## src/rtl/byte_serializer_pkg.sv

```systemverilog
// Shared types and constants for the byte serializer slice.
package ser_pkg;

   localparam int WORD_W         = 64;
   localparam int BYTE_W         = 8;
   localparam int BYTES_PER_WORD = 8;

   typedef enum logic [1:0] {
      IDLE = 2'd0,
      SEND = 2'd1,
      CSUM = 2'd2
   } state_t;

   // XOR of all bytes of a word; used as the optional trailing checksum byte.
   function automatic logic [BYTE_W-1:0] word_xor(input logic [WORD_W-1:0] word);
      logic [BYTE_W-1:0] acc;
      acc = {BYTE_W{1'b0}};
      for (int i = 0; i < BYTES_PER_WORD; i++) begin
         acc = acc ^ word[i*BYTE_W +: BYTE_W];
      end
      return acc;
   endfunction

endpackage

```

## src/rtl/byte_serializer_if.sv

```systemverilog
// Word-in / byte-out handshake bundle; master is the serializer, slave is its environment.
interface byte_serializer_if #(
   parameter int FIFO_DEPTH = 4
);
   import ser_pkg::*;

   localparam int CNT_W = $clog2(FIFO_DEPTH) + 1;

   logic [WORD_W-1:0] d_in;
   logic              d_in_valid;
   logic              d_in_ready;
   logic [BYTE_W-1:0] byte_out;
   logic              byte_valid;
   logic              byte_ready;
   logic              byte_start;
   logic              byte_last;
   logic [CNT_W-1:0]  fifo_count;

   modport master (
      input  d_in, d_in_valid, byte_ready,
      output d_in_ready, byte_out, byte_valid, byte_start, byte_last, fifo_count
   );

   modport slave (
      output d_in, d_in_valid, byte_ready,
      input  d_in_ready, byte_out, byte_valid, byte_start, byte_last, fifo_count
   );

endinterface

```

## src/rtl/byte_serializer_word_fifo.sv

```systemverilog
// Synchronous word FIFO; writes are refused when full and pops when empty, so count never saturates.
module word_fifo #(
   parameter  int WIDTH = 64,
   parameter  int DEPTH = 4,
   localparam int PTR_W = $clog2(DEPTH),
   localparam int CNT_W = $clog2(DEPTH) + 1
) (
   input  logic             clk,
   input  logic             reset,
   input  logic             wr_en,
   input  logic [WIDTH-1:0] wr_data,
   input  logic             rd_en,
   output logic [WIDTH-1:0] rd_data,
   output logic             full,
   output logic             empty,
   output logic [CNT_W-1:0] count
);

   logic [WIDTH-1:0] mem_r [DEPTH];
   logic [PTR_W-1:0] wr_ptr_r;
   logic [PTR_W-1:0] rd_ptr_r;
   logic [CNT_W-1:0] count_r;
   logic             full_s;
   logic             empty_s;
   logic             push_s;
   logic             pop_s;

   assign full_s  = (count_r == CNT_W'(DEPTH));
   assign empty_s = (count_r == {CNT_W{1'b0}});
   assign push_s  = wr_en & ~full_s;
   assign pop_s   = rd_en & ~empty_s;

   assign rd_data = mem_r[rd_ptr_r];
   assign full    = full_s;
   assign empty   = empty_s;
   assign count   = count_r;

   // Storage array; contents are don't-care until written.
   always_ff @(posedge clk) begin
      if (push_s) begin
         mem_r[wr_ptr_r] <= wr_data;
      end
   end

   // Pointers wrap naturally because DEPTH is a power of two.
   always_ff @(posedge clk or posedge reset) begin
      if (reset) begin
         wr_ptr_r <= {PTR_W{1'b0}};
         rd_ptr_r <= {PTR_W{1'b0}};
         count_r  <= {CNT_W{1'b0}};
      end else begin
         if (push_s) begin
            wr_ptr_r <= wr_ptr_r + PTR_W'(1);
         end
         if (pop_s) begin
            rd_ptr_r <= rd_ptr_r + PTR_W'(1);
         end
         case ({push_s, pop_s})
            2'b10:   count_r <= count_r + CNT_W'(1);
            2'b01:   count_r <= count_r - CNT_W'(1);
            default: count_r <= count_r;
         endcase
      end
   end

endmodule

```

## src/rtl/byte_serializer.sv

```systemverilog
// Buffers 64-bit words and emits them MSB-first as a framed byte stream.
// Defining SER_CHECKSUM_EN appends a ninth XOR checksum byte to every frame.
module byte_serializer #(
   parameter int FIFO_DEPTH     = 4,
   parameter int BYTES_PER_WORD = 8
) (
   input  logic                clk,
   input  logic                reset,
   byte_serializer_if.master   bus
);
   import ser_pkg::*;

   localparam int         CNT_W    = $clog2(FIFO_DEPTH) + 1;
   localparam logic [2:0] LAST_IDX = 3'(BYTES_PER_WORD - 1);

   state_t            state_r, state_s;
   logic [WORD_W-1:0] shift_r, shift_s;
   logic [2:0]        byte_idx_r, byte_idx_s;
   logic              byte_valid_r, byte_valid_s;
   logic              byte_start_r, byte_start_s;
   logic              byte_last_r, byte_last_s;
`ifdef SER_CHECKSUM_EN
   logic [BYTE_W-1:0] csum_r, csum_s;
`endif

   logic              hs_s;
   logic              word_done_s;
   logic              pop_s;
   logic              push_s;
   logic              d_in_ready_s;
   logic [WORD_W-1:0] fifo_rdata_s;
   logic              fifo_full_s;
   logic              fifo_empty_s;
   logic [CNT_W-1:0]  fifo_count_s;

   assign d_in_ready_s = ~fifo_full_s & ~reset;
   assign push_s       = bus.d_in_valid & d_in_ready_s;
   assign hs_s         = byte_valid_r & bus.byte_ready;

   word_fifo #(
      .WIDTH (WORD_W),
      .DEPTH (FIFO_DEPTH)
   ) u_word_fifo (
      .clk     (clk),
      .reset   (reset),
      .wr_en   (push_s),
      .wr_data (bus.d_in),
      .rd_en   (pop_s),
      .rd_data (fifo_rdata_s),
      .full    (fifo_full_s),
      .empty   (fifo_empty_s),
      .count   (fifo_count_s)
   );

   // Next-state logic; a finished frame (or idle) pulls the next word in the same edge.
   always_comb begin
      state_s      = state_r;
      shift_s      = shift_r;
      byte_idx_s   = byte_idx_r;
      byte_valid_s = byte_valid_r;
      byte_start_s = byte_start_r;
      byte_last_s  = byte_last_r;
      word_done_s  = 1'b0;
      pop_s        = 1'b0;
`ifdef SER_CHECKSUM_EN
      csum_s       = csum_r;
`endif
      case (state_r)
         IDLE: word_done_s = 1'b1;
         SEND: begin
            if (hs_s && (byte_idx_r == LAST_IDX)) begin
`ifdef SER_CHECKSUM_EN
               state_s      = CSUM;
               shift_s      = {csum_r, {(WORD_W-BYTE_W){1'b0}}};
               byte_start_s = 1'b0;
               byte_last_s  = 1'b1;
`else
               word_done_s  = 1'b1;
`endif
            end else if (hs_s) begin
               shift_s      = {shift_r[WORD_W-BYTE_W-1:0], {BYTE_W{1'b0}}};
               byte_idx_s   = byte_idx_r + 3'd1;
               byte_start_s = 1'b0;
`ifdef SER_CHECKSUM_EN
               byte_last_s  = 1'b0;
`else
               byte_last_s  = (byte_idx_r == (LAST_IDX - 3'd1));
`endif
            end else begin
               byte_valid_s = 1'b1;
            end
         end
`ifdef SER_CHECKSUM_EN
         CSUM: begin
            if (hs_s) begin
               word_done_s  = 1'b1;
            end else begin
               byte_valid_s = 1'b1;
            end
         end
`endif
         default: word_done_s = 1'b1;
      endcase

      if (word_done_s) begin
         if (!fifo_empty_s) begin
            pop_s        = 1'b1;
            state_s      = SEND;
            shift_s      = fifo_rdata_s;
            byte_idx_s   = 3'd0;
            byte_valid_s = 1'b1;
            byte_start_s = 1'b1;
            byte_last_s  = 1'b0;
`ifdef SER_CHECKSUM_EN
            csum_s       = word_xor(fifo_rdata_s);
`endif
         end else begin
            state_s      = IDLE;
            shift_s      = {WORD_W{1'b0}};
            byte_idx_s   = 3'd0;
            byte_valid_s = 1'b0;
            byte_start_s = 1'b0;
            byte_last_s  = 1'b0;
         end
      end else begin
         pop_s = 1'b0;
      end
   end

   // State and output registers.
   always_ff @(posedge clk or posedge reset) begin
      if (reset) begin
         state_r      <= IDLE;
         shift_r      <= {WORD_W{1'b0}};
         byte_idx_r   <= 3'd0;
         byte_valid_r <= 1'b0;
         byte_start_r <= 1'b0;
         byte_last_r  <= 1'b0;
`ifdef SER_CHECKSUM_EN
         csum_r       <= {BYTE_W{1'b0}};
`endif
      end else begin
         state_r      <= state_s;
         shift_r      <= shift_s;
         byte_idx_r   <= byte_idx_s;
         byte_valid_r <= byte_valid_s;
         byte_start_r <= byte_start_s;
         byte_last_r  <= byte_last_s;
`ifdef SER_CHECKSUM_EN
         csum_r       <= csum_s;
`endif
      end
   end

   assign bus.d_in_ready = d_in_ready_s;
   assign bus.byte_out   = shift_r[WORD_W-1 -: BYTE_W];
   assign bus.byte_valid = byte_valid_r;
   assign bus.byte_start = byte_start_r;
   assign bus.byte_last  = byte_last_r;
   assign bus.fifo_count = fifo_count_s;

endmodule
```

## src/flat_wrapper.sv

```systemverilog
// flat-port wrapper written by rule: the top's interface ports become plain ports
module byte_serializer_flat import ser_pkg::*;
#(
   parameter int FIFO_DEPTH     = 4,
   parameter int BYTES_PER_WORD = 8
)
  (clk, reset, bus_d_in, bus_d_in_valid, bus_byte_ready, bus_d_in_ready, bus_byte_out, bus_byte_valid, bus_byte_start, bus_byte_last, bus_fifo_count);
  byte_serializer_if #(.FIFO_DEPTH(FIFO_DEPTH)) bus_i ();
  input  logic clk;
  input  logic reset;
  input wire logic [$bits(bus_i.d_in)-1:0] bus_d_in;
  input wire logic [$bits(bus_i.d_in_valid)-1:0] bus_d_in_valid;
  input wire logic [$bits(bus_i.byte_ready)-1:0] bus_byte_ready;
  output wire logic [$bits(bus_i.d_in_ready)-1:0] bus_d_in_ready;
  output wire logic [$bits(bus_i.byte_out)-1:0] bus_byte_out;
  output wire logic [$bits(bus_i.byte_valid)-1:0] bus_byte_valid;
  output wire logic [$bits(bus_i.byte_start)-1:0] bus_byte_start;
  output wire logic [$bits(bus_i.byte_last)-1:0] bus_byte_last;
  output wire logic [$bits(bus_i.fifo_count)-1:0] bus_fifo_count;
  assign bus_i.d_in = bus_d_in;
  assign bus_i.d_in_valid = bus_d_in_valid;
  assign bus_i.byte_ready = bus_byte_ready;
  assign bus_d_in_ready = bus_i.d_in_ready;
  assign bus_byte_out = bus_i.byte_out;
  assign bus_byte_valid = bus_i.byte_valid;
  assign bus_byte_start = bus_i.byte_start;
  assign bus_byte_last = bus_i.byte_last;
  assign bus_fifo_count = bus_i.fifo_count;
  byte_serializer #(.FIFO_DEPTH(FIFO_DEPTH), .BYTES_PER_WORD(BYTES_PER_WORD)) u_core (.clk(clk), .reset(reset), .bus(bus_i));
endmodule
```

## config.mk

```make
export PLATFORM = asap7
export DESIGN_NAME = byte_serializer_flat
export DESIGN_NICKNAME = d
export VERILOG_FILES = /design/src/rtl/byte_serializer_pkg.sv /design/src/rtl/byte_serializer_if.sv /design/src/rtl/byte_serializer_word_fifo.sv /design/src/rtl/byte_serializer.sv /design/src/flat_wrapper.sv
export SDC_FILE = /design/constraint.sdc
export NUM_CORES = 1
export LEC_CHECK = 0
export ABC_AREA = 1
export BUFFER_PORTS_ARGS = -buffer_cell BUFx2_ASAP7_75t_R
export CAP_MARGIN = 20
export CORE_UTILIZATION = 50
export CORNER = BC
export CTS_CLUSTER_SIZE = 20
export DETAILED_ROUTE_END_ITERATION = 10
export PLACE_DENSITY = 0.73
export RECOVER_POWER = 25
export SLEW_MARGIN = 0
export SYNTH_ARGS = -nofsm -noshare
export SYNTH_HDL_FRONTEND = slang
export SYNTH_SLANG_ARGS = --single-unit
```

## constraint.sdc

```tcl
# times in ps, capacitances in fF
create_clock -name clk -period 330 [get_ports clk]
set_input_delay 33 -clock clk [delete_from_list [all_inputs] [get_ports clk]]
set_output_delay 33 -clock clk [all_outputs]
set_load 3 [all_outputs]
```

# ---- Word level (Yosys, flattened, before mapping)
# Memory sizes are Yosys's and may differ from the RTL's.
# Index checks and enable logic that the tools add are counted.
dict set report word_totals {
  input_bits 68
  ff_bits 79
  out_inout_bits 15
  mem_bits_rw 256
  n_memories 1
}
dict set report classes {
  n_mux 29
  n_bitwise 8
  eq_ne 8
  n_addsub 5
  reduce_logical 7
}
# name depth word_bits read_ports rd_ports_with_merged_regs wr line
set mem_list {}
lappend mem_list {u_core.u_word_fifo.mem_r 4 64 1 0 1 byte_serializer_word_fifo.sv:19} ;# logic [WIDTH-1:0] mem_r [DEPTH];
# op n
set ops {}
lappend ops {{64-bit two-way mux} 5}
lappend ops {{1-bit two-way mux} 19}
lappend ops {{3-bit two-way mux} 4}
lappend ops {{3-bit equality test (second input constant)} 3}
lappend ops {{3-bit by 1-bit adder with 3-bit output (second input constant)} 2}
lappend ops {{3-bit case mux with 2 select lines} 1}
lappend ops {{3-bit AND reduction} 2}
lappend ops {{2-bit nonzero test} 3}
lappend ops {{1-bit bitwise AND} 5}
lappend ops {{2-bit by 1-bit adder with 2-bit output (second input constant)} 2}
lappend ops {{2-bit by 1-bit equality test with 1-bit output (second input constant)} 2}
lappend ops {{3-bit logical NOT} 1}
lappend ops {{1-bit NOT} 3}
lappend ops {{3-bit by 1-bit subtractor with 3-bit output (second input constant)} 1}
lappend ops {{2-bit equality test (second input constant)} 1}
lappend ops {{2-bit by 1-bit inequality test with 1-bit output (second input constant)} 1}
lappend ops {{2-bit inequality test (second input constant)} 1}
lappend ops {{1-bit logical AND} 1}

# ---- Depth between registers and ports, before layout
# Gate-level depths: netlist of run 1.
dict set report logic_depth {
  word_depth 8
  mapped_depth 9
}

# ---- By module
# From an unflattened synthesis of run 1, not the netlist that was laid out.
dict set report hier_totals {
  cells_unflattened 1947
  hier_area_um2 246.489
}
# mod cells_each area_each_um2 instances seq_area_each_um2
set by_module_without_submodules {}
lappend by_module_without_submodules {word_fifo 1427 179.217 1 77.303}
lappend by_module_without_submodules {byte_serializer 520 67.272 1 26.915}

# ---- Worst setup path after synthesis of run 1
# OpenSTA, ideal clock, no wires.
dict set report synth_path {
  kind {in2reg}
  from {input reset}
  to {memory u_core.u_word_fifo.mem_r[3][13]}
  setup_slack_ps 50.8
  setup_time_ps 15.0
  path_stages 8
  arrival_time_ps 264.2
  t_required_ps 315.0
  path_cell_list {INVx2 -> OAI21x1 -> NOR2x2 -> NAND2x2 -> NOR2x2 -> BUFx12f -> BUFx3 -> AO21x2}
}
dict set report synth_via {
  elab_chain_cells 6
}
# element line
set synth_lines {}
lappend synth_lines {{start: declaration} flat_wrapper.sv:10} ;# input logic reset;
lappend synth_lines {{1-bit NOT} byte_serializer.sv:36} ;# assign d_in_ready_s = ~fifo_full_s & ~reset;
lappend synth_lines {{1-bit bitwise AND} byte_serializer.sv:36}
lappend synth_lines {{1-bit bitwise AND} byte_serializer.sv:37} ;# assign push_s = bus.d_in_valid & d_in_ready_s;
lappend synth_lines {{1-bit bitwise AND} byte_serializer_word_fifo.sv:30} ;# assign push_s = wr_en & ~full_s;
lappend synth_lines {{1-bit two-way mux} byte_serializer_word_fifo.sv:40} ;# if (push_s) begin
lappend synth_lines {{1-bit two-way mux (not written as such)} byte_serializer_word_fifo.sv:41} ;# mem_r[wr_ptr_r] <= wr_data;
lappend synth_lines {{end: declaration} byte_serializer_word_fifo.sv:19}
# No other way between the ends.

# ---- Worst setup path after layout of run 1
dict set report layout_path {
  from {register u_core.state_r[0]}
  to {register u_core.shift_r[17]}
}
dict set report layout_via {
  elab_chain_cells 4
}
# element line
set layout_lines {}
lappend layout_lines {{start: declaration} byte_serializer.sv:16} ;# state_t state_r, state_s;
lappend layout_lines {{start signal: assignment} byte_serializer.sv:143} ;# state_r <= state_s;
lappend layout_lines {{2-bit by 1-bit equality test with 1-bit output (*)} byte_serializer.sv:68} ;# case (state_r)
lappend layout_lines {{1-bit two-way mux} byte_serializer.sv:68}
lappend layout_lines {{2-bit by 1-bit inequality test with 1-bit output (no line) or 2-bit nonzero test (tied branches)} n/a}
lappend layout_lines {{3-bit AND reduction (no line)} n/a}
lappend layout_lines {{end signal: assignment} byte_serializer.sv:134} ;# shift_r <= {WORD_W{1'b0}};
lappend layout_lines {{end signal: assignment} byte_serializer.sv:144} ;# shift_r <= shift_s;
lappend layout_lines {{end: declaration} byte_serializer.sv:17} ;# logic [WORD_W-1:0] shift_r, shift_s;
# Mark *: on every way between the ends. The rest lies on a longest branch, timed or not.
# A chain may end at the register's enable or synchronous reset.

==> results.md, run 1 <==
- DP HPWL: 2.56 mm
- Final hold vios: 0
- DRC: 0
- Crit path max-delay cell type: BUFx2
- Critical path type: reg -> reg
- Vias: 14,500
- Final TNS setup: 0 ps
- Later-pin clock latency in the skew report: between 70 and 80 ps
- Clock buffer depth: 3
- CP top delay family: buffers and inverters
- CTS root buffer: BUFx4
- Area Growth Syn to Fin: 12.2%
- #FFs+latches synth: roughly 330
- Slew of the pin with the lowest slew margin: 284 ps
- Worst path required time: a little under 400 ps
- PnR worst setup slack: 37.8 ps
- Sequential fraction of the synthesis area: between 40% and 50%
- Hold Crit Start: bus_d_in[37]
- Vias in the first global route: 13,600
- Comb power frac: 40.7%
- Crit end category: flop
- Cell Chain, Critical Path: AOI21x1, BUFx2, AOI22x1
- Period utilization: between 80% and 90%
- Final min period: approximately 290 ps
- Total global routing overflow: 0
- GRT Total Usage: around 10%
- Commonest non-fill, non-tap cells in the layout: 569 x AO21x1, 321 x BUFx2, 264 x NOR2x1
- Hold Crit Depth: 4
- Row count: 76
- Pre-CTS setup slack: 77.7 ps
- Most common cell after layout, fill and taps aside: AO21x1
- Num CTS Buffers: 39
- Die Width: 22.7 um
- CTS tree: built
- Port bufs: between 80 and 90
- Multi-input gate area: approximately 94 um^2
- Cell variety after synth: 27
- WL final: ~4.3 mm
- Mapped Cells: 1,501
- Reg power frac: 44.1%
- Syn Std Cell Area: roughly 220 um^2
- Resize count post-CTS: 0
- DRT iter0 DRCs: between 300 and 400
- Share of cells above drive strength 1: approximately 26%
- DR pass1 iterations: 3
- Die ar.: 517 um^2
- Power Dens Cells: between 30,000 and 40,000 nW/um^2
- Inserted Diodes: 0
- Reg-to-reg setup timing slack: about 38 ps
- Crit Path Max Fanout: 54
- RR Endpoint: u_core.shift_r[17]$_DFFE_PP0P_
- Post-DR wirelength/cell: 2.15 um
- Clock power frac: 15.2%
- Peak Freq: between 3 and 4 GHz
- Die H: approximately 23 um
- Register Area: approximately 100 um^2
- Crit path from: u_core.state_r[0]$_DFFE_PP0P_
- RSZ-0062 raised after global routing: false
- Vias/cell: 7.26
- Fill cells: roughly 2,200
- Worst slew margin: 11.3%
- Largest net degree at the start of global routing: between 100 and 150
- Critical Path AT: about 350 ps
- Stages on worst setup path: 3
- Worst ir drop on vdd: between 10 and 15 mV
- Static Leakage: ~0.13 uW
- Hold EP: u_core.u_word_fifo.mem_r[2][37]$_DFFE_PP_
- Net Sw Power: 2580 uW
- Global placement routability congestion: 0.552
- Final setup viols: 0
- Worst R2R Path Depth: 3
- # nets final: about 1,900
- Setup Skew: 4.91 ps
- Initial Utilization: between 50% and 60%
- Status: finished clean
- Slew Limit Fails: 0
- First-pass GRT wire length: between 6 and 7 mm
- Reg2reg start: u_core.state_r[0]$_DFFE_PP0P_
- IO Count: 83
- Maxcap violations: 0
- P_int: 5350 uW
- TritonCTS Sinks: 334
- Switching Share: between 30% and 40%
- CTS clk-pin slew, worst paths: roughly 13 ps
- Worst min path class: in -> reg
- CP Buf/Inv Count: 1
- H-tree depth: 2
- Post-route antenna net violation count: 0
- Core footprint: around 420 um^2
- Post-Syn Area per Cell: roughly 0.14 um^2
- Element type at the critical path start: flop
- Worst path max stage delay: 106 ps
- Synth Warn #: 1
==> sequential cells by signal, indices dropped and copies added (netlist names) <==
signal	flops
u_core.u_word_fifo.mem_r	256
u_core.shift_r	64
u_core.byte_idx_r	3
u_core.u_word_fifo.count	3
u_core.u_word_fifo.rd_ptr_r	2
u_core.u_word_fifo.wr_ptr_r	2
u_core.bus.byte_last	1
u_core.bus.byte_start	1
u_core.bus.byte_valid	1
u_core.state_r	1
==> cell type report <==
type / instances / share of cell area [%]
multi-input combinational: 1003 / 38.8
tap: 152 / 1.84
clock inverter: 3 / 0.0846
timing repair buffer: 326 / 10.3
tie: 78 / 1.41
sequential: 334 / 43.2
inverter: 31 / 0.586
clock buffer: 67 / 3.76
==> cells by family (layout without fill, tap and decap cells) <==
kind of cell | Yosys count | count (layout) | synth area share (%)
buffers and inverters | 163 | 427 | 8.01
AO/OA/AOI/OAI | 710 | 710 | 31.1
XOR/XNOR | 5 | 5 | 0.373
other | 1 | 78 | 0.0203
flip-flops | 334 | 334 | 48.5
AND/OR/NAND/NOR | 288 | 288 | 12.0
==> through the flow <==
step | cells | power [uW] | hold slack, ps | util (%) | instance area (um^2)
2_1_floorplan | 1578 | 6340 | 36.6 | - | 218
6_report | 1994 | 7930 | 2.82 | 56.9 | 241
3_3_place_gp | 1706 | 6560 | 38.0 | 51.0 | 216
4_1_cts | 1977 | 7920 | 0.00316 | 56.6 | 240
5_1_grt | 1994 | 8170 | 0.145 | 56.9 | 241
3_5_place_dp | 1706 | 6580 | 38.0 | 51.0 | 216
==> synthesized netlist by cell type (all sizes together) <==
cell type	number	area, um^2
AND2	1	0.0875
INV	31	1.40
NOR2	266	23.4
AOI21	5	0.583
NOR3	2	0.321
OAI21	11	1.28
DFFASRHQN	78	29.6
BUF	132	15.8
DFFHQN	256	74.6
OA21	1	0.102
NAND2	11	1.08
AO21	636	56.6
AND3	5	0.467
NAND3	3	0.481
AO32	1	0.117
TIEHI	1	0.0437
XOR2	5	0.802
AOI22	56	8.16
==> metal layers <==
metal	global-route usage (%)	wire length, um
M3	20.5	2100
M5	1.84	93
M7	0	0
M4	1.99	391
M6	0	0
M2	24.3	1700
==> worst register-to-register path: cells and delay by family (launching register included) <==
kind                   cells  stage delay [ps]
AO/OA/AOI/OAI              2              117
buffers and inverters      1              107
flip-flops                 1               55
==> power by group through the flow <==
stage / sequential, uW / clock, uW / combinational (uW)
floorplan: 3470 / 0 / 2880
global placement: 3530 / 0 / 3030
detailed placement: 3530 / 0 / 3050
CTS: 3490 / 1210 / 3210
global route: 3540 / 1260 / 3370
finish: 3490 / 1200 / 3230
==> how the worst max path moves through the flow <==
stage / to
after detailed placement: u_core.shift_r[18]$_DFFE_PP0P_
after global placement: u_core.shift_r[37]$_DFFE_PP0P_
after global routing: u_core.bus.byte_last$_DFFE_PP0P_
final: u_core.shift_r[17]$_DFFE_PP0P_
after floorplan: u_core.u_word_fifo.mem_r[3][13]$_DFFE_PP_
after CTS: u_core.u_word_fifo.mem_r[0][24]$_DFFE_PP_
==> repair_timing <==
| action | in CTS | in global routing |
|---|---|---|
| endpoints found under the setup margin | 0 | 0 |
| hold buffers | 201 | 17 |
| hold endpoints to repair | 337 | 31 |
| setup buffers | 0 | 0 |
Note: power is estimated with default switching activity, not from simulation.
==> run 2: changes to the inputs <==
--- a/config.mk
+++ b/config.mk
@@ -12,7 +12,7 @@
 export CORNER = BC
 export CTS_CLUSTER_SIZE = 20
 export DETAILED_ROUTE_END_ITERATION = 10
-export PLACE_DENSITY = 0.73
+export PLACE_DENSITY = 0.78
 export RECOVER_POWER = 25
 export SLEW_MARGIN = 0
 export SYNTH_ARGS = -nofsm -noshare
==> results.md, run 2 (synthesis gave the netlist of run 1 again) <==
- Fin area: 243 um^2 (was 241 um^2)
- Area after DPL: 216 um^2 (about the same)
- Vias in the first global route: 13,600 (about the same)
- Largest registers: u_core.u_word_fifo.mem_r: 256 flops, u_core.shift_r: 64 flops (unchanged)
- Vias/cell: 7.23 (was 7.26)
- First-pass GRT wire length: 6.67 mm (was 6.78 mm)
- Num CTS Buffers: 39 (unchanged)
- WL M2: 1.61 mm (was 1.70 mm)
- Initial Utilization: 50.7% (unchanged)
- Fin cells: 2,013 (was 1,994)
- Hold EP: u_core.u_word_fifo.mem_r[0][35]$_DFFE_PP_ (was u_core.u_word_fifo.mem_r[2][37]$_DFFE_PP_)
- Global placement routability congestion: 0.553 (was 0.552)
- Row count: 76 (unchanged)
- Number of flip-flops in the largest register: 256 (unchanged)
- Tot Pwr: 7950 uW (was 7930 uW)
- Worst path max stage delay: 54 ps (was 106 ps)
- TritonCTS Sinks: 334 (unchanged)
- Power Dens Cells: 32,700 nW/um^2 (was 32,800 nW/um^2)
- Worst min path class: in -> reg (unchanged)
- H-tree depth: 2 (unchanged)
- DRT iter0 DRCs: 300 (was 332)
- GRT Total Usage: 9.77% (was 9.97%)
- Slew Limit Fails: 0 (unchanged)
- Vias: 14,600 (was 14,500)
- WL final: 4.21 mm (was 4.29 mm)
- Final min period: 288 ps (was 292 ps)
- Die Width: 22.7 um (unchanged)
- Final setup viols: 0 (unchanged)
- Wire length on M4: 423 um (was 391 um)
- Port bufs: 82 (unchanged)
- Slew of the pin with the lowest slew margin: 210 ps (was 284 ps)
- Crit path from: u_core.u_word_fifo.count[0]$_DFFE_PP0P_ (was u_core.state_r[0]$_DFFE_PP0P_)
- Status: finished clean (unchanged)
- Resize count post-CTS: 0 (unchanged)
- Reg-to-reg setup timing slack: 42 ps (was 38 ps)
- Worst slew margin: 34.4% (was 11.3%)
- Total global routing overflow: 0 (unchanged)
- Maxcap violations: 0 (unchanged)
- Reg2reg start: u_core.u_word_fifo.count[0]$_DFFE_PP0P_ (was u_core.state_r[0]$_DFFE_PP0P_)
- Cell Chain, Critical Path: NAND2x1, OAI21x1, NOR2x1, NAND2x1, NOR2x2, BUFx3, NOR2x1, AO21x1, BUFx2 (was AOI21x1, BUFx2, AOI22x1)
- Setup Skew: 6.33 ps (was 4.91 ps)
- Reg with most FFs: u_core.u_word_fifo.mem_r (unchanged)
- Die ar.: 517 um^2 (unchanged)
- CTS clk-pin slew, worst paths: 12 ps (was 13 ps)
- # nets final: 1,900 (was 1,881)
- Critical path type: reg -> reg (unchanged)
- Crit Path Max Fanout: 48 (was 54)
- CTS root buffer: BUFx4 (unchanged)
- Worst R2R Path Depth: 9 (was 3)
- Static Leakage: 0.130 uW (was 0.129 uW)
- Area Growth Syn to Fin: 13.0% (was 12.2%)
- Core footprint: 424 um^2 (unchanged)
- Period utilization: 87.3% (was 88.5%)
- Crit path max-delay cell type: BUFx3 (was BUFx2)
- Peak Freq: 3.47 GHz (was 3.42 GHz)
- Clock buffer depth: 3 (unchanged)
- DR pass1 iterations: 4 (was 3)
- RR Endpoint: u_core.u_word_fifo.mem_r[3][45]$_DFFE_PP_ (was u_core.shift_r[17]$_DFFE_PP0P_)
- Final TNS setup: 0 ps (unchanged)
- Commonest non-fill, non-tap cells in the layout: 569 x AO21x1, 335 x BUFx2, 264 x NOR2x1 (was 569 x AO21x1, 321 x BUFx2, 264 x NOR2x1)
- Share of cells above drive strength 1: 26.5% (was 25.9%)
- Worst ir drop on vdd: 11.8 mV (was 10.4 mV)
- Worst hold slack: 3.50 ps (was 2.82 ps)
- Post-DR wirelength/cell: 2.09 um (was 2.15 um)
- Dpl cells: 1,706 (unchanged)
- Inserted Diodes: 0 (unchanged)
- CP Buf/Inv Count: 2 (was 1)
- Post-route antenna net violation count: 0 (unchanged)
- Die H: 22.7 um (unchanged)
- CTS tree: built (unchanged)
- Later-pin clock latency in the skew report: 73 ps (was 72 ps)
- CP top delay family: simple AND/OR/NAND/NOR gates (was buffers and inverters)
- Worst path required time: 397 ps (was 387 ps)
- Top Metal Used: M5 (unchanged)
- RSZ-0062 raised after global routing: false (unchanged)
- Element type at the critical path start: flop (unchanged)
- DRC: 0 (unchanged)
- DP HPWL: 2.46 mm (was 2.56 mm)
- Total setup buffers inserted after CTS: 0 (unchanged)
- Most common cell after layout, fill and taps aside: AO21x1 (unchanged)
- M3 Wirelength: 2.08 mm (was 2.10 mm)
- IO Count: 83 (unchanged)
- Critical Path AT: 355 ps (was 349 ps)
- Hold Crit Start: bus_d_in[35] (was bus_d_in[37])
- Crit end category: flop (unchanged)
- Hold Crit Depth: 4 (unchanged)
- Final hold vios: 0 (unchanged)
- Largest net degree at the start of global routing: 129 (unchanged)
run 2: changes by cell type in the layout (fill, tap and decap cells not counted):
cell	previous run	this run
BUFx5	1	0
INVx2	2	3
INVx1	30	32
BUFx8	36	35
NAND2x2	2	1
BUFx24	0	1
BUFx2	321	335
INVx3	1	2
BUFx4f	3	5
NAND2x1	9	10
run 2: worst max path at each step:
| stage | to | depth (start not counted) |
|---|---|---|
| 4_1_cts | u_core.u_word_fifo.mem_r[0][32]$_DFFE_PP_ | 8 |
| 2_1_floorplan | u_core.u_word_fifo.mem_r[3][13]$_DFFE_PP_ | 8 |
| 6_report | u_core.u_word_fifo.mem_r[3][45]$_DFFE_PP_ | 9 |
| 3_5_place_dp | u_core.u_word_fifo.mem_r[0][50]$_DFFE_PP_ | 8 |
| 3_3_place_gp | u_core.u_word_fifo.mem_r[3][57]$_DFFE_PP_ | 9 |
| 5_1_grt | u_core.u_word_fifo.mem_r[3][49]$_DFFE_PP_ | 9 |
run 2: per-layer routing:
layer	up-vias	global-route usage, %
M7	-	0
M6	0	0
M5	0	1.64
M4	99	2.06
M3	810	20.1
M2	7926	23.8
M1	5728	-
run 2: power breakdown:
| part | internal, uW | switching, uW | leakage, uW |
|---|---|---|---|
| clock | 682 | 543 | 0.00780 |
| sequential | 2920 | 576 | 0.0487 |
| combinational | 1790 | 1440 | 0.0730 |
| total | 5390 | 2560 | 0.130 |
run 2: per-stage QoR:
step / setup WS, ps / utilization, %
2_1_floorplan: 50.8 / -
3_3_place_gp: 77.2 / 51.0
3_5_place_dp: 73.0 / 51.0
4_1_cts: 67.2 / 57.1
5_1_grt: 29.9 / 57.2
6_report: 41.8 / 57.2
run 2: area by class of cell:
cell class	instances	area (um^2)
clock buffers	63	9.08
clock inverters	7	0.423
fillers	2181	182
inverters	31	1.41
multi-input cells	1003	93.6
flip-flops and latches	334	104
well taps	152	4.43
tie cells	78	3.41
repair buffers	345	26.3
run 2: worst register-to-register path: stages, from the launching register on:
cell         delay [ps]
DFFASRHQNx1          49
NAND2x1              26
OAI21x1              13
NOR2x1               31
NAND2x1              29
NOR2x2               16
BUFx3                54
NOR2x1               30
AO21x1               19
BUFx2                14
run 2: what timing repair did:
item | 4_1_cts | 5_1_grt
endpoints found under the hold margin | 271 | 14
hold buffers | 228 | 9
endpoints found under the setup margin | 0 | 0
==> run 3: changes to the inputs <==
--- a/config.mk
+++ b/config.mk
@@ -5,7 +5,6 @@
 export SDC_FILE = /design/constraint.sdc
 export NUM_CORES = 1
 export LEC_CHECK = 0
-export ABC_AREA = 1
 export BUFFER_PORTS_ARGS = -buffer_cell BUFx2_ASAP7_75t_R
 export CAP_MARGIN = 20
 export CORE_UTILIZATION = 50
==> results.md, run 3 <==
- RR Endpoint: u_core.u_word_fifo.rd_ptr_r[0]$_DFFE_PP0P_ (was u_core.u_word_fifo.mem_r[3][45]$_DFFE_PP_)
- Fraction of registers with async set/reset: 23.4% (unchanged)
- Die H: 23.8 um (was 22.7 um)
- Reg with most FFs: u_core.u_word_fifo.mem_r (unchanged)
- Synth top area cells: DFFHQNx1 31%, DFFASRHQNx1 12%, AND4x1 8.4%, OA21x2 7.7%, OA211x2 5.9% (was DFFHQNx1 35%, AO21x1 23%, DFFASRHQNx1 14%, NOR2x1 11%, AOI22x1 3.8%)
- Post-DR wirelength/cell: 2.52 um (was 2.09 um)
- Critical path type: reg -> reg (unchanged)
- Cell Chain, Critical Path: AND2x4, NAND2x1, BUFx2, NAND2x1, XNOR2x2 (was NAND2x1, OAI21x1, NOR2x1, NAND2x1, NOR2x2, BUFx3, NOR2x1, AO21x1, BUFx2)
- Inserted Diodes: 0 (unchanged)
- Row count: 80 (was 76)
- Area after DPL: 238 um^2 (was 216 um^2)
- Die ar.: 566 um^2 (was 517 um^2)
- Total global routing overflow: 0 (unchanged)
- GRT Total Usage: 10.8% (was 9.77%)
- Multi-input gate area: 103 um^2 (was 93.6 um^2)
- CP Buf/Inv Count: 1 (was 2)
- Setup Skew: 6.92 ps (was 6.33 ps)
- Hold Crit Depth: 4 (unchanged)
- CP top delay family: simple AND/OR/NAND/NOR gates (unchanged)
- Worst slew margin: 26.6% (was 34.4%)
- Final setup viols: 0 (unchanged)
- Maxcap violations: 0 (unchanged)
- WL final: 5.24 mm (was 4.21 mm)
- Vias in the first global route: 15,200 (was 13,600)
- Peak Freq: 3.61 GHz (was 3.47 GHz)
- Period utilization: 83.9% (was 87.3%)
- Crit path max-delay cell type: BUFx2 (was BUFx3)
- Worst path required time: 382 ps (was 397 ps)
- Most common cell in the netlist: INVx1 (was AO21x1)
- Worst path max stage delay: 76 ps (was 54 ps)
- Yosys top cell by area: DFFHQNx1 (unchanged)
- DRT iter0 DRCs: 414 (was 300)
- Worst min path class: in -> reg (unchanged)
- Syn Std Cell Area: 237 um^2 (was 215 um^2)
- Cell variety after synth: 37 (was 27)
- Slew of the pin with the lowest slew margin: 235 ps (was 210 ps)
- Crit end category: flop (unchanged)
- Register Area: 104 um^2 (unchanged)
- Hold EP: u_core.u_word_fifo.mem_r[1][38]$_DFFE_PP_ (was u_core.u_word_fifo.mem_r[0][35]$_DFFE_PP_)
- Sequential fraction of the synthesis area: 43.9% (was 48.5%)
- Commonest non-fill, non-tap cells in the layout: 285 x INVx1, 256 x DFFHQNx1, 194 x AND4x1 (was 569 x AO21x1, 335 x BUFx2, 264 x NOR2x1)
- IO Count: 83 (unchanged)
- Power Dens Cells: 33,200 nW/um^2 (was 32,700 nW/um^2)
- Final min period: 277 ps (was 288 ps)
- Global placement routability congestion: 0.551 (was 0.553)
- Post-route antenna net violation count: 0 (unchanged)
- Num CTS Buffers: 20 (was 39)
- Worst R2R Path Depth: 5 (was 9)
- Reg-to-reg setup timing slack: 53 ps (was 42 ps)
- Synth Warn #: 1 (unchanged)
- Static Leakage: 0.138 uW (was 0.130 uW)
- Later-pin clock latency in the skew report: 69 ps (was 73 ps)
- Fill cells: 2,275 (was 2,181)
- Status: finished clean (unchanged)
- Number of flip-flops in the largest register: 256 (unchanged)
- Element type at the critical path start: flop (unchanged)
- Vias: 17,200 (was 14,600)
- Slew Limit Fails: 0 (unchanged)
- Total setup buffers inserted after CTS: 0 (unchanged)
- Worst ir drop on vdd: 13.8 mV (was 11.8 mV)
- Yosys top cell area share: 31.5% (was 34.7%)
- Largest net degree at the start of global routing: 148 (was 129)
- Final TNS setup: 0 ps (unchanged)
- Clock buffer depth: 3 (unchanged)
- Most common cell after layout, fill and taps aside: INVx1 (was AO21x1)
- Resize count post-CTS: 0 (unchanged)
- Share of cells above drive strength 1: 32.0% (was 26.5%)
- DP HPWL: 2.98 mm (was 2.46 mm)
- Crit Path Max Fanout: 69 (was 48)
- CTS clk-pin slew, worst paths: 17 ps (was 12 ps)
- Most used cell along the critical path: NAND2x1
- Worst hold slack: 0.842 ps (was 3.50 ps)
- RSZ-0062 raised after global routing: false (unchanged)
- #FFs+latches synth: 334 (unchanged)
- Hold-fix buffers, CTS: 67 (was 228)
- Top cells by count, synth: 285 x INVx1, 256 x DFFHQNx1, 195 x AND4x1 (was 569 x AO21x1, 263 x NOR2x1, 256 x DFFHQNx1)
- PnR worst setup slack: 53.2 ps (was 41.8 ps)
- Mapped Cells: 1,816 (was 1,501)
- H-tree depth: 1 (was 2)
- Initial Utilization: 50.6% (was 50.7%)
- # nets final: 1,979 (was 1,900)
- Port bufs: 82 (unchanged)
- Core footprint: 469 um^2 (was 424 um^2)
- Pre-CTS setup slack: 77.7 ps (was 73.0 ps)
- Reg2reg start: u_core.u_word_fifo.count[0]$_DFFE_PP0P_ (unchanged)
- Post-Syn Area per Cell: 0.131 um^2 (was 0.143 um^2)
- Area Growth Syn to Fin: 5.81% (was 13.0%)
- Synth Flop Type: DFFHQNx1 (unchanged)
- First-pass GRT wire length: 8.07 mm (was 6.67 mm)
- TritonCTS Sinks: 334 (unchanged)
- Tot Pwr: 8330 uW (was 7950 uW)
- Largest registers: u_core.u_word_fifo.mem_r: 256 flops, u_core.shift_r: 64 flops (unchanged)
- DR pass1 iterations: 4 (unchanged)
- Die Width: 23.8 um (was 22.7 um)
- Fin area: 251 um^2 (was 243 um^2)
- CTS root buffer: BUFx8 (was BUFx4)
- DRC: 0 (unchanged)
- Critical Path AT: 329 ps (was 355 ps)
- Hold Crit Start: bus_d_in[38] (was bus_d_in[35])
- Vias/cell: 8.25 (was 7.23)
- CTS tree: built (unchanged)
- Final hold vios: 0 (unchanged)
==> run 3: changes by cell type in the layout (fill, tap and decap cells not counted), sizes merged, moves of 10 or more <==
| cell | change |
|---|---|
| OR4 | +66 |
| AO21 | -427 |
| OAI21 | -10 |
| NAND2 | +112 |
| OA21 | +179 |
| AND4 | +195 |
| BUF | -186 |
| INV | +249 |
| NOR2 | -256 |
| OA211 | +121 |
==> run 3: cell type report <==
| type | count | area share (%) |
|---|---|---|
| clock buffers | 33 | 2.98 |
| inverters | 287 | 5.01 |
| multi-input cells | 1001 | 41.2 |
| flip-flops and latches | 334 | 41.5 |
| well taps | 160 | 1.86 |
| tie cells | 78 | 1.36 |
| repair buffers | 189 | 6.07 |
==> run 3: worst max-delay path by stage <==
stage	endpoint	start	cells after the start
3_5_place_dp	u_core.u_word_fifo.mem_r[2][59]$_DFFE_PP_	u_core.u_word_fifo.count[0]$_DFFE_PP0P_	6
2_1_floorplan	u_core.u_word_fifo.mem_r[3][10]$_DFFE_PP_	reset	7
6_report	u_core.u_word_fifo.rd_ptr_r[0]$_DFFE_PP0P_	u_core.u_word_fifo.count[0]$_DFFE_PP0P_	5
3_3_place_gp	u_core.u_word_fifo.mem_r[2][59]$_DFFE_PP_	u_core.u_word_fifo.count[0]$_DFFE_PP0P_	6
5_1_grt	u_core.u_word_fifo.rd_ptr_r[0]$_DFFE_PP0P_	u_core.u_word_fifo.count[0]$_DFFE_PP0P_	5
4_1_cts	u_core.u_word_fifo.mem_r[2][53]$_DFFE_PP_	u_core.u_word_fifo.count[0]$_DFFE_PP0P_	6
==> run 3: tightest hold or removal path: stages <==
cell and delay [ps]:
BUFx2 10, BUFx2 15, AND4x1 13, AO21x1 12
==> run 3: report_power, final <==
group | switching, uW | internal (uW)
registers | 472 | 2840
logic | 1930 | 1930
clock network | 533 | 618
==> run 3: cell families after synthesis <==
logic type | after synthesis | share of synthesized area, %
xor gates and xnor gates | 6 | 0.405
DFF | 334 | 43.9
buffers and inverters | 480 | 12.5
AOI/OAI and AO/OA | 582 | 26.2
and+or+nand+nor | 413 | 16.9
other | 1 | 0.0184
==> run 3: per-layer routing <==
| layer | wire (um) | vias up | global-route usage [%] |
|---|---|---|---|
| M1 | - | 6406 | - |
| M2 | 1920 | 9406 | 27.3 |
| M3 | 2570 | 1289 | 22.0 |
| M4 | 661 | 85 | 2.04 |
| M5 | 94 | 0 | 1.33 |
| M6 | 0 | 0 | 0 |
| M7 | 0 | - | 0 |
==> run 3: per-stage QoR <==
stage	std cells	utilization, %
4_1_cts	2080	53.5
5_1_grt	2082	53.6
3_5_place_dp	1980	50.9
2_1_floorplan	1893	-
6_report	2082	53.6
3_3_place_gp	1980	50.9
